<file path="config.mk">
export PLATFORM = asap7
export DESIGN_NAME = forwarding_scoreboard
export DESIGN_NICKNAME = d
export VERILOG_FILES = /design/src/rtl/lc3b_types.sv /design/src/rtl/fwd_priority_select.sv /design/src/rtl/forwarding_scoreboard.sv
export SDC_FILE = /design/constraint.sdc
export NUM_CORES = 1
export LEC_CHECK = 0
export ABC_AREA = 1
export BUFFER_PORTS_ARGS = -buffer_cell BUFx2_ASAP7_75t_R
export CORE_MARGIN = 1
export CORE_UTILIZATION = 30
export CORNER = TC
export DETAILED_ROUTE_END_ITERATION = 7
export SLEW_MARGIN = 10
export SYNTH_ARGS = -nofsm -noshare
export SYNTH_HDL_FRONTEND = slang
export SYNTH_SLANG_ARGS = --single-unit
</file>
<file path="constraint.sdc">
# times in ps, capacitances in fF
create_clock -name clk -period 570 [get_ports clk]
set_input_delay 114 -clock clk [delete_from_list [all_inputs] [get_ports clk]]
set_output_delay 114 -clock clk [all_outputs]
set_load 1 [all_outputs]
</file>
<file path="src/rtl/lc3b_types.sv">
// lc3b_types: shared LC-3b register index, scoreboard entry type and forward-select names
package lc3b_types;
  localparam int LC3B_REG_W = 3;
  typedef logic [LC3B_REG_W-1:0] lc3b_reg;
  typedef struct packed {
    logic    valid;
    lc3b_reg dr;
    logic    is_load;
  } sb_entry_t;
  localparam int FWD_REGFILE = 0;
  localparam int FWD_EX_MEM  = 1;
  localparam int FWD_MEM_WB  = 2;
endpackage

</file>
<file path="src/rtl/fwd_priority_select.sv">
// fwd_priority_select: returns the lowest-index set match bit (entry k = bit k-1) as a forward select, regfile if none
module fwd_priority_select
  import lc3b_types::*;
#(
  parameter int DEPTH = 3,
  parameter int SEL_W = $clog2(DEPTH + 1)
) (
  input  logic [DEPTH-1:0] match,
  output logic [SEL_W-1:0] sel
);
  always_comb begin
    sel = SEL_W'(FWD_REGFILE);
    for (int k = DEPTH; k >= 1; k--) sel = match[k-1] ? SEL_W'(k) : sel;
  end
endmodule

</file>
<file path="src/rtl/forwarding_scoreboard.sv">
// forwarding_scoreboard: shift-register scoreboard of in-flight writes giving youngest-producer forward selects, load-use stall and a saturating stall counter
module forwarding_scoreboard
  import lc3b_types::*;
#(
  parameter int REG_W       = 3,
  parameter int NUM_SRC     = 2,
  parameter int DEPTH       = 3,
  parameter int ZERO_REG_HW = 0,
  parameter int SEL_W       = $clog2(DEPTH + 1),
  parameter int CNT_W       = 16
) (
  input  logic                     clk,
  input  logic                     rst_n,
  input  logic                     advance,
  input  logic                     flush,
  input  logic                     ex_valid,
  input  logic                     ex_load_regfile,
  input  logic                     ex_is_load,
  input  logic [REG_W-1:0]         ex_dr,
  input  logic [NUM_SRC*REG_W-1:0] ex_src,
  input  logic [NUM_SRC-1:0]       ex_src_used,
  output logic [NUM_SRC*SEL_W-1:0] fwd_sel,
  output logic                     load_use_stall,
  output logic [CNT_W-1:0]         stall_count
);
  sb_entry_t sb_q [1:DEPTH];
  logic [NUM_SRC*DEPTH-1:0] match;
  logic [NUM_SRC-1:0] hazard;
  logic stall_adv_q;
  for (genvar i = 0; i < NUM_SRC; i++) begin : g_src
    logic [REG_W-1:0] src;
    assign src = ex_src[i*REG_W +: REG_W];
    for (genvar k = 1; k <= DEPTH; k++) begin : g_ent
      assign match[i*DEPTH+k-1] = sb_q[k].valid & ex_src_used[i] & (sb_q[k].dr == lc3b_reg'(src))
                                  & ~((ZERO_REG_HW != 0) && (src == '0));
    end
    assign hazard[i] = match[i*DEPTH] & sb_q[1].is_load;
    fwd_priority_select #(.DEPTH(DEPTH), .SEL_W(SEL_W)) u_sel (
      .match(match[i*DEPTH +: DEPTH]),
      .sel  (fwd_sel[i*SEL_W +: SEL_W])
    );
  end
  assign load_use_stall = ex_valid & ~flush & (|hazard);
  always_ff @(posedge clk or negedge rst_n) begin
    if (!rst_n) begin
      for (int k = 1; k <= DEPTH; k++) sb_q[k] <= '0;
      stall_count <= '0;
      stall_adv_q <= 1'b0;
    end else if (advance) begin
      sb_q[1] <= '{valid: ex_valid & ex_load_regfile & ~flush & ~load_use_stall,
                   dr: lc3b_reg'(ex_dr), is_load: ex_is_load};
      for (int k = 2; k <= DEPTH; k++) sb_q[k] <= sb_q[k-1];
      if (load_use_stall && !(&stall_count)) stall_count <= stall_count + 1'b1;
      stall_adv_q <= load_use_stall;
    end
  end
  // the bubble inserted by a stall means the same consumer can never hazard on the following advance
  a_single_bubble: assert property (@(posedge clk) disable iff (!rst_n)
    !(stall_adv_q && advance && load_use_stall));
endmodule
</file>
Yosys cells after proc, flatten, opt, wreduce, memory -nomap -nowiden --
Index checks and enable logic that the tools add are counted.
Word-level totals: register bits after elaboration 29, input bits 18, output and inout bits 21, word-level logic and storage cells 47
Operators by class: $add $sub $neg 1, equality and inequality tests 6, multiplexer cells 6, bitwise logic cells 21, reduce and logical (&&, ||, !) cells 5
Operators with widths (count):
- $and 1x1->1 | 19
- $eq 3x3->1 | 6
- $add 16x1->16 const B | 1
- $reduce_and 16->1 | 1
- $mux 2 | 6
- $not 1->1 | 2
- $reduce_and 2->1 | 1
- $reduce_or 2->1 | 1
- $logic_and 1x1->1 | 1
- $logic_not 1->1 | 1

Depth between registers and ports, before layout --
Gate-level depths: netlist (run 1).
depth after elaboration 7, depth in mapped cells 11, mapped depth without buffers 9

Hierarchy --
From an unflattened synthesis (run 1), not the netlist that was laid out.
Unflattened totals: cell total of the unflattened synthesis 236, area total of the unflattened synthesis 32.003 um^2
By module, submodules not included:
- forwarding_scoreboard | instances 1, cells an instance 226, area each 31.216 um^2, sequential area each 10.993 um^2
- fwd_priority_select | instances 2, cells an instance 5, area each 0.394 um^2, sequential area each 0.000 um^2

Worst setup path before layout (run 1) --
No wires, ideal clock.
path kind input port to output port, start point input port ex_src[3], end point output port fwd_sel[3], arrival 215.3 ps, slack 240.7 ps, stages on the path 5, buffers on the path 0, path through XOR2x2 -> AND4x1 -> AND2x2 -> INVx1 -> AOI21x1
On the way: word-level cells in the longest chain between the ends 5
RTL lines:
- start, declared | line forwarding_scoreboard.sv:20 | input logic [NUM_SRC*REG_W-1:0] ex_src,
- $eq 3x3->1 | line forwarding_scoreboard.sv:34 | assign match[i*DEPTH+k-1] = sb_q[k].valid & ex_src_used[i] & (sb_q[k].dr == lc3b_reg'(src))
- $and 1x1->1 | line forwarding_scoreboard.sv:34
- $mux 2 (2 in series) | line fwd_priority_select.sv:13 | for (int k = DEPTH; k >= 1; k--) sel = match[k-1] ? SEL_W'(k) : sel;
- $mux 2 (*) | line fwd_priority_select.sv:13
- end, declared | line forwarding_scoreboard.sv:22 | output logic [NUM_SRC*SEL_W-1:0] fwd_sel,
Every way passes the cells marked *; elsewhere a longest branch is shown, timed or not.

Worst setup path after layout (run 1) --
start point register sb_q[11] (netlist name), end point output port load_use_stall
On the way: word-level cells in the longest chain between the ends 5
RTL lines:
- start, declared | line forwarding_scoreboard.sv:26 | sb_entry_t sb_q [1:DEPTH];
- $eq 3x3->1 | line forwarding_scoreboard.sv:34
- $and 1x1->1 | line forwarding_scoreboard.sv:34
- $and 1x1->1 | line forwarding_scoreboard.sv:37 | assign hazard[i] = match[i*DEPTH] & sb_q[1].is_load;
- $reduce_or 2->1 (*) | line forwarding_scoreboard.sv:43 | assign load_use_stall = ex_valid & ~flush & (|hazard);
- $and 1x1->1 (*) | line forwarding_scoreboard.sv:43
- end, declared | line forwarding_scoreboard.sv:23 | output logic load_use_stall,
Marked as above.

==> summary.md, run 1 <==
| Metric | Value |
|---|---|
| Vias/cell | 5.455 |
| Synth area leader | DFFASRHQNx1 |
| Post-CTS Hold Buffers | 0 |
| Initial Util | 31.15% |
| Post-Syn Area | 31.93 µm² |
| PortBufs | 38 |
| VDD IR max | 0.8764 mV |
| Worst skew pair latency | 51 ps |
| Mapped Cells | 227 |
| CP startpoint kind | register |
| Status | complete, no violations |
| Hold Path Class | reg -> reg |
| First-pass GRT wire length | 912 µm |
| Most common cell after layout, fill and taps aside | BUFx2 |
| Final setup viols | 0 |
| Via count | 2013 |
| Cts repair resizes | 0 |
| Diode count | 0 |
| Crit path DAT | 273 ps |
| Seq pwr share | 38.7% |
| Drt drc | 0 |
| M4 Use GR | 2.142% |
| Synth Area per Inst | 0.1407 µm² |
| Clock buffer depth | 2 |
| Wire per inst | 1.507 µm |
| Chip height | 12.32 µm |
| RSZ-0062 raised after global routing | no |
| RD Place Congestion | 0.5143 |
| Clock network fraction of total power | 39.8% |
| Critical Path RT | 456 ps |
| Area grow syn2layout | 18.95% |
| Switch share | 33.49% |
| # fillers | 524 |
| Die width | 12.32 µm |
| Grt M3 use | 9.435% |
| Clk_skew | 4.633 ps |
| Critical path class | reg -> out |
| Final WL | 556 µm |
| DRT M2 WL | 215 µm |
| Htree depth | 2 |
| Fin crit period | 387.1 ps |
| Final period util | 67.91% |
| Largest net degree at the start of global routing | 30 |
| Net switching power | 39.59 µW |
| Internal power | 78.60 µW |
| LEAKAGE | 27.79 nW |
| CP max FO | 6 |
| M2 global-route usage | 10.11% |
| Post-synth top area share | 34.43% |
| Finished Core Util | 37.06% |
| Yosys reg bits | 29 |
| Maxcap violations | 0 |
| Netlist cell types | 27 |
| Sink Count | 29 |
| IO Pins | 39 |
| DR WL M4 | 49 µm |
| Proportion of layout cells with a drive suffix above 1 | 34.58% |
| CTS Buf Count | 5 |
| Rows | 37 |
| Ys Warns | 1 |
| Hpwl dp | 428.4 µm |
| Commonest cells after routing, fill and taps aside | BUFx2 (43), OAI21x1 (32), NOR2x1 (31), DFFASRHQNx1 (29), TIEHIx1 (29) |
| Max-slew violations | 0 |
| Post-CTS setup repair buffer count | 0 |
| Final hold vios | 0 |
| Core ar. | 102.5 µm² |
| Worst setup EP type | output port |
| Busiest grt layer | M2 |
| Rel. slew slack | 57.79% |
| Vias in the first global route | 1957 |
| Die area | 151.7 µm² |
| M3 WL | 274 µm |
| CTS tree | done |
| PwrDens | 3113 nW/µm² |
| First-pass detailed-route iteration total | 2 |
| Root buffer cell | BUFx2 |
| DRT iter0 DRCs | 25 |
| Grt total ovfl | 0 |
| Logic pwr share | 21.6% |
| CTS clock-pin slew for the worst setup and hold paths | 29 ps |
| Max Clk Rate | 2583 MHz |
| Antenna Nets Post-Route | 0 |
| Ranking of synthesized cells by area | DFFASRHQNx1 (34%), OAI21x1 (12%), XOR2x2 (9.5%) |
| Fin Setup TNS | 0 ps |
| GRT Resource Usage Total | 4.712% |
| Sequential share of the synthesized area | 34.43% |
| Final #Nets | 312 |
| Measured slew at the worst slew-check pin | 135.1 ps |
state kept, by name, summed over array words and instances, names as in the netlist:
name,count
stall_count,16
sb_q,13
power groups by stage:
stage	Combinational, mW	Sequential, mW	Clock, mW
floorplan	0.0207	0.0460	0
finish	0.0255	0.0457	0.0470
global route	0.0269	0.0460	0.0499
detailed placement	0.0256	0.0471	0
CTS	0.0256	0.0458	0.0478
global placement	0.0255	0.0471	0
per-stage QoR:
step	total power, mW	hold WS [ps]	cell area (µm²)	setup slack, ps	cells
after CTS	0.1192	68.43	37.98	179.5	369
after global placement	0.07261	70.62	37.12	188.9	361
after global routing	0.1227	68.62	37.98	165.4	369
after detailed placement	0.07261	69.73	37.12	187.7	361
final	0.1182	67.77	37.98	182.9	369
after floorplan	0.06666	65.73	33.15	240.7	255
logic make-up after synthesis:
| group | after synthesis | synth area share (%) |
|---|---|---|
| AO/OA/AOI/OAI | 49 | 17.31 |
| XOR/XNOR | 28 | 14.06 |
| buffers and inverters | 42 | 8.493 |
| flip-flops | 29 | 34.43 |
| other | 1 | 0.1370 |
| AND/OR/NAND/NOR | 78 | 25.57 |
layer usage:
layer | share of wire (%) | up-vias
M5 | 2.9 | 0
M4 | 8.8 | 20
M3 | 49 | 73
M1 | - | 812
M7 | 0 | -
M6 | 0 | 0
M2 | 39 | 1108
worst paths after layout:
check | from | cells past startpoint | end | slack, ps
min in group asynchronous | rst_n | 1 | stall_count[7] | 77
hold reg to reg | sb_q[1] | 1 | sb_q[1] | 68
max in group asynchronous | rst_n | 1 | sb_q[6] | 456
setup / recovery | sb_q[11] | 7 | load_use_stall | 183
setup reg to reg | sb_q[11] | 9 | stall_count[3] | 262
hold / removal | sb_q[1] | 1 | sb_q[1] | 68
synthesized netlist by cell type:
| cell | number |
|---|---|
| NAND3x2 | 1 |
| XOR2x2 | 19 |
| TIEHIx1 | 1 |
| NAND3x1 | 3 |
| BUFx12f | 2 |
| INVx2 | 12 |
| AND3x1 | 2 |
| XNOR2x2 | 9 |
| BUFx6f | 2 |
| AND2x4 | 1 |
| NAND2x2 | 3 |
| AO21x1 | 11 |
| NAND2x1 | 20 |
| NOR3x1 | 2 |
| DFFASRHQNx1 | 29 |
| AO31x2 | 1 |
| NOR2x1 | 31 |
| NOR2x2 | 4 |
| AO22x1 | 1 |
| AND2x2 | 5 |
| BUFx2 | 2 |
| AND4x1 | 3 |
| OR5x1 | 2 |
| OAI21x1 | 32 |
| NOR3x2 | 1 |
| INVx1 | 24 |
| AOI21x1 | 4 |
area by class of cell:
class,instances,area [µm²],share of cell area [%]
clock buffer,7,0.7727,2.035
clock inverter,1,0.08748,0.2303
inverter,36,1.750,4.607
multi-input combinational,155,18.18,47.87
sequential,29,10.99,28.94
tap,74,2.158,5.681
tie,29,1.268,3.340
timing repair buffer,38,2.770,7.294
worst max-delay path, cell delays in order, from the launching register on:
cell and delay, ps:
DFFASRHQNx1 93, NOR2x2 28, INVx2 11, NAND2x1 10
NOR2x1 12, NAND2x1 16, AOI21x1 24, BUFx2 26
No activity file was read; power rests on OpenSTA's default activity.
==> run 2, diff against run 1 <==
ABC_AREA = 0   (was 1)
clock period = 360 ps   (was 570 ps; I/O delays follow)
==> run 2 against run 1 <==
Against the previous run:
- clock skew shrank 0.89 ps
- cell area shrank 17%
- first-iteration DRC count is 8.0% lower
- largest power group is now sequential cells
- via count shrank 18%
==> summary.md, run 2 <==
| Metric | Value |
|---|---|
| Final period util | 98.02% |
| Antenna Nets Post-Route | 0 |
| Root buffer cell | BUFx2 |
| Area grow syn2layout | 28.50% |
| Rows | 33 |
| Top flop regs | stall_count x16, sb_q x13 |
| Worst setup EP type | output port |
| Final setup viols | 0 |
| Commonest cells after routing, fill and taps aside | BUFx2 (43), INVx1 (30), DFFASRHQNx1 (29), TIEHIx1 (29) |
| Status | complete, no violations |
| Diode count | 0 |
| Netlist cell types | 20 |
| Die width | 11.06 µm |
| Post-Syn Area | 24.61 µm² |
| Final hold vios | 0 |
| Overall power | 194.0 µW |
| Core ar. | 80.35 µm² |
| Largest net degree at the start of global routing | 30 |
| CTS tree | done |
| Cell with the most instances after synthesis | INVx1 |
| Critical Path RT | 288 ps |
| First-pass detailed-route iteration total | 3 |
| Top FF cell, synth | DFFASRHQNx1 |
| PortBufs | 38 |
| DRT M2 WL | 186 µm |
| Most common cell after layout, fill and taps aside | BUFx2 |
| Critical path class | reg -> out |
| DRT iter0 DRCs | 23 |
| Max-slew violations | 0 |
| Htree depth | 2 |
| Proportion of layout cells with a drive suffix above 1 | 36.25% |
| CP startpoint kind | register |
| VDD IR max | 1.362 mV |
| Drt drc | 0 |
| Initial Util | 30.63% |
| Maxcap violations | 0 |
| Largest register FFs | 16 |
| Most instantiated cells after synthesis | INVx1 (30), DFFASRHQNx1 (29), OR3x1 (12), XOR2x2 (12) |
| First-pass GRT wire length | 751 µm |
| Vias in the first global route | 1656 |
| Via count | 1651 |
| Worst skew pair latency | 50 ps |
| Hpwl dp | 359.4 µm |
| Final WS setup | 7.130 ps |
| Die area | 122.3 µm² |
| Max Clk Rate | 2834 MHz |
| DR WL M4 | 26 µm |
| Sequential share of the synthesized area | 44.67% |
| RD Place Congestion | 0.5784 |
| Async SR Flop Fraction | 100.0% |
| Post-synth top area share | 44.67% |
| Mapped Cells | 163 |
| Sink Count | 29 |
| Final WL | 458 µm |
| Yosys reg bits | 29 |
| CP max FO | 4 |
| Post-CTS Hold Buffers | 0 |
| M3 WL | 217 µm |
| IO Pins | 39 |
| Measured slew at the worst slew-check pin | 130.5 ps |
| Crit path DAT | 281 ps |
| Grt total ovfl | 0 |
| GRT Resource Usage Total | 4.843% |
| Clk_skew | 3.742 ps |
| RSZ-0062 raised after global routing | yes |
| CTS clock-pin slew for the worst setup and hold paths | 27 ps |
| Wire per inst | 1.497 µm |
| Synth area leader | DFFASRHQNx1 |
| Final #Nets | 257 |
| Rel. slew slack | 59.21% |
| Vias/cell | 5.395 |
| LEAKAGE | 22.67 nW |
| Ys Warns | 1 |
| Clock buffer depth | 2 |
| DP Worst Slack | 30.75 ps |
| PwrDens | 6134 nW/µm² |
| Ranking of synthesized cells by area | DFFASRHQNx1 (45%), XOR2x2 (7.8%), XNOR2x1 (7.1%) |
| CTS Buf Count | 5 |
| Hold Path Class | in -> reg |
| Synth Area per Inst | 0.1510 µm² |
| Fin crit period | 352.9 ps |
| Largest reg by FF count | stall_count |
| Chip height | 11.06 µm |
==> run 2: metrics by stage <==
| stage | hold WS, ps | std cells | area (µm²) | TNS [ps] | utilization (%) |
|---|---|---|---|---|---|
| 4_1_cts | 36.61 | 305 | 31.52 | 0 | 39.23 |
| 3_3_place_gp | 59.83 | 296 | 30.59 | 0 | 38.07 |
| 5_1_grt | 33.76 | 306 | 31.62 | -2.344 | 39.36 |
| 2_1_floorplan | 50.84 | 191 | 25.84 | 0 | - |
| 6_report | 38.61 | 306 | 31.62 | 0 | 39.36 |
| 3_5_place_dp | 60.14 | 296 | 30.59 | 0 | 38.07 |
==> run 2: timing repair <==
action / 4_1_cts / 5_1_grt
pin swaps: 4 / 4
resized for setup: 0 / 1
endpoints found under the setup margin: 2 / 1
cloned: 0 / 0
setup buffers: 3 / 1
==> run 2: worst max-delay path: stages (launching register included) <==
cell and delay [ps]:
DFFASRHQNx1 73, XNOR2x2 42, OR5x1 60, AO21x1 30, INVx1 10, BUFx3 17
==> run 2: kinds of logic (layout without fill, tap and decap cells) <==
kind of cell	Yosys count	count (layout)	synth area share [%]
compound gates	21	21	8.590
xor+xnor	32	32	21.45
buf+inv	34	83	6.872
flops	29	29	44.67
other cells	1	29	0.1777
simple gates	46	46	18.25
==> run 2: per-layer routing <==
layer / part of all wire [%] / up-vias / GRT usage [%]
M5: 6.1 / 0 / 2.560
M6: 0 / 0 / 0
M3: 47 / 80 / 9.226
M1: - / 649 / -
M4: 5.7 / 33 / 1.807
M7: 0 / - / 0
M2: 41 / 889 / 10.30
==> run 2: layout make-up <==
class	count	area, µm²
clock buffers	8	0.8456
fillers	432	48.73
inverters	30	1.312
multi-input cells	99	11.88
flip-flops and latches	29	10.99
well taps	66	1.925
tie cells	29	1.268
repair buffers	45	3.397
==> run 2: final timing paths <==
path / start / endpoint / slack (ps) / cells after the start
setup / recovery: sb_q[11] / load_use_stall / 7 / 5
hold / removal: ex_dr[2] / sb_q[13] / 39 / 2
setup reg to reg: sb_q[11] / stall_count[11] / 29 / 6
hold reg to reg: stall_count[15] / stall_count[15] / 59 / 1
max in group asynchronous: rst_n / stall_count[8] / 291 / 1
min in group asynchronous: rst_n / sb_q[4] / 40 / 1
==> run 2: power by group <==
group	internal, mW	switching, mW
sequential	0.0721	0.00586
combinational	0.0247	0.0182
clock	0.0399	0.0331
==> run 3, diff against run 2 <==
clock period = 310 ps   (was 360 ps; I/O delays follow)
==> run 3 against run 2 <==
Against the previous run:
- the run now ends with setup timing unresolved
- final cell count grew 4.2%
- clock power shrank 9.3%
- cell area grew 3.7%
- largest power group unchanged
- sequential share of layout area shrank 1.2 points
- clock skew grew 0.75 ps
- critical path depth grew 1
- first-iteration DRC count grew 96%
- die area is the same
==> summary.md, run 3 (synthesis gave the netlist of run 2 again) <==
| Metric | Value |
|---|---|
| Antenna Nets Post-Route | 0 |
| Hold Crit Depth | 2 |
| RD Place Congestion | 0.5856 |
| Rel. slew slack | 60.63% |
| Seq pwr share | 43.1% |
| Critical-path cell list | XNOR2x2, OR5x1, BUFx3, AO21x1, INVx1, BUFx3 |
| Internal power | 145.4 µW |
| Worst skew pair latency | 49 ps |
| Diode count | 0 |
| Hold Path Class | in -> reg |
| Slowest stage cell, crit path | DFFASRHQNx1 |
| Failing checks | setup timing |
| Wire per inst | 1.464 µm |
| Die area | 122.3 µm² |
| Crit path DAT | 285 ps |
| Worst R2R Start | sb_q[11] |
| First-pass detailed-route iteration total | 3 |
| Final hold vios | 0 |
| Maxcap violations | 0 |
| Largest net degree at the start of global routing | 30 |
| RSZ-0062 raised after global routing | yes |
| DP Worst Slack | -2.699 ps |
| Die width | 11.06 µm |
| Grt total ovfl | 0 |
| Critical path depth | 6 |
| Vias in the first global route | 1755 |
| Final WL | 467 µm |
| Post-CTS Hold Buffers | 0 |
| Cell count of the worst reg-to-reg path | 5 |
| Sink Count | 29 |
| Largest register FFs | 16 |
| Via count | 1742 |
| Most common cell after layout, fill and taps aside | BUFx2 |
| Switch share | 30.61% |
| M2 global-route usage | 9.894% |
| Overall power | 209.5 µW |
| Largest reg by FF count | stall_count |
| Most Frequent Cell on Critical Path | BUFx3 |
| PortBufs | 38 |
| Clock network fraction of total power | 31.6% |
| CP delay by family, top | flip-flops |
| WP buf/inv | 3 |
| First-pass GRT wire length | 776 µm |
| Final period util | 112.1% |
| Busiest grt layer | M3 |
| DRT iter0 DRCs | 45 |
| Clock buffer depth | 2 |
| Grt M3 use | 10.14% |
| Drt drc | 0 |
| LEAKAGE | 25.19 nW |
| IO Pins | 39 |
| M4 Use GR | 1.708% |
| Commonest cells after routing, fill and taps aside | BUFx2 (39), INVx1 (30), DFFASRHQNx1 (29), TIEHIx1 (29), BUFx3 (24) |
| CTS clock-pin slew for the worst setup and hold paths | 28 ps |
| Measured slew at the worst slew-check pin | 126.0 ps |
| Largest stage delay on the critical path | 72 ps |
| Proportion of layout cells with a drive suffix above 1 | 39.53% |
| Max-slew violations | 0 |
| Root buffer cell | BUFx2 |
| Core ar. | 80.35 µm² |
| Rows | 33 |
| CTS tree | done |
| Final #Nets | 271 |
| PwrDens | 6390 nW/µm² |
| Max Clk Rate | 2879 MHz |
| Net switching power | 64.14 µW |
| VDD IR max | 1.344 mV |
| Htree depth | 2 |
| # fillers | 417 |
| Fin crit period | 347.4 ps |
| CP startpoint kind | register |
| Vias/cell | 5.461 |
| Status | complete, but fails checks |
| Initial Util | 30.63% |
| Critical Path RT | 248 ps |
| Clk_skew | 4.492 ps |
| Worst setup EP type | output port |
| Critical path class | reg -> out |
| Final setup viols | 5 |
| Chip height | 11.06 µm |
| CTS Buf Count | 5 |
| Area grow syn2layout | 33.23% |
| GRT Resource Usage Total | 4.906% |
| Top flop regs | stall_count x16, sb_q x13 |
| Logic pwr share | 25.3% |
| Final WS setup | -37.36 ps |
| Critical hold path startpoint | ex_dr[0] |
| Hpwl dp | 361.4 µm |
| Crit path from | sb_q[11] |
| CP max FO | 3 |
[run 3: changes by cell type in the layout (fill, tap and decap cells not counted)]
cell,change
BUFx6f,+2
BUFx3,+16
BUFx10,-2
BUFx2,-4
BUFx8,+1
[run 3: path summary, 6_finish.rpt]
check	end	slack (ps)
setup / recovery	load_use_stall	-37
hold / removal	sb_q[11]	28
setup reg to reg	stall_count[13]	1
hold reg to reg	stall_count[15]	59
max in group asynchronous	sb_q[9]	251
min in group asynchronous	stall_count[1]	31
[run 3: metrics by stage]
step / cells / hold WS [ps] / area (µm²) / TNS [ps] / utilization, %
2_1_floorplan: 191 / 40.84 / 25.84 / -3.785 / -
3_3_place_gp: 309 / 59.13 / 31.78 / -0.1258 / 39.56
3_5_place_dp: 309 / 60.24 / 31.78 / -5.125 / 39.56
4_1_cts: 319 / 27.33 / 32.79 / -149.4 / 40.81
5_1_grt: 319 / 25.48 / 32.79 / -194.9 / 40.81
6_report: 319 / 27.67 / 32.79 / -142.5 / 40.81
[run 3: per-layer routing]
metal	vias to the layer above	routed length [µm]
M7	-	0
M6	0	0
M5	0	22
M4	28	28
M3	69	241
M2	970	174
M1	675	-
[run 3: worst register-to-register path: stages (launching register included)]
cell and delay, ps:
DFFASRHQNx1 72, XNOR2x2 40, OR5x1 49, AO21x2 46
OR5x1 55, XNOR2x2 31
[run 3: power by group through the flow]
stage	registers (mW)	logic, mW	clock network, mW
5_1_grt	0.0909	0.0561	0.0702
4_1_cts	0.0904	0.0533	0.0673
6_report	0.0903	0.0530	0.0662
3_5_place_dp	0.0929	0.0519	0
3_3_place_gp	0.0928	0.0516	0
2_1_floorplan	0.0931	0.0345	0
[run 3: area by class of cell]
| type | count | area, µm² | area share [%] |
|---|---|---|---|
| clock buffer | 7 | 0.6124 | 1.867 |
| inverter | 30 | 1.312 | 4.002 |
| multi-input combinational | 99 | 11.88 | 36.24 |
| sequential | 29 | 10.99 | 33.53 |
| tap | 66 | 1.925 | 5.869 |
| tie | 29 | 1.268 | 3.868 |
| timing repair buffer | 59 | 4.797 | 14.63 |
[run 3: repair_timing]
action / CTS / global route
gates cloned: 0 / 0
endpoints found under the setup margin: 7 / 7
gates resized for setup: 6 / 0
pin swaps: 9 / 2
setup buffers: 3 / 0
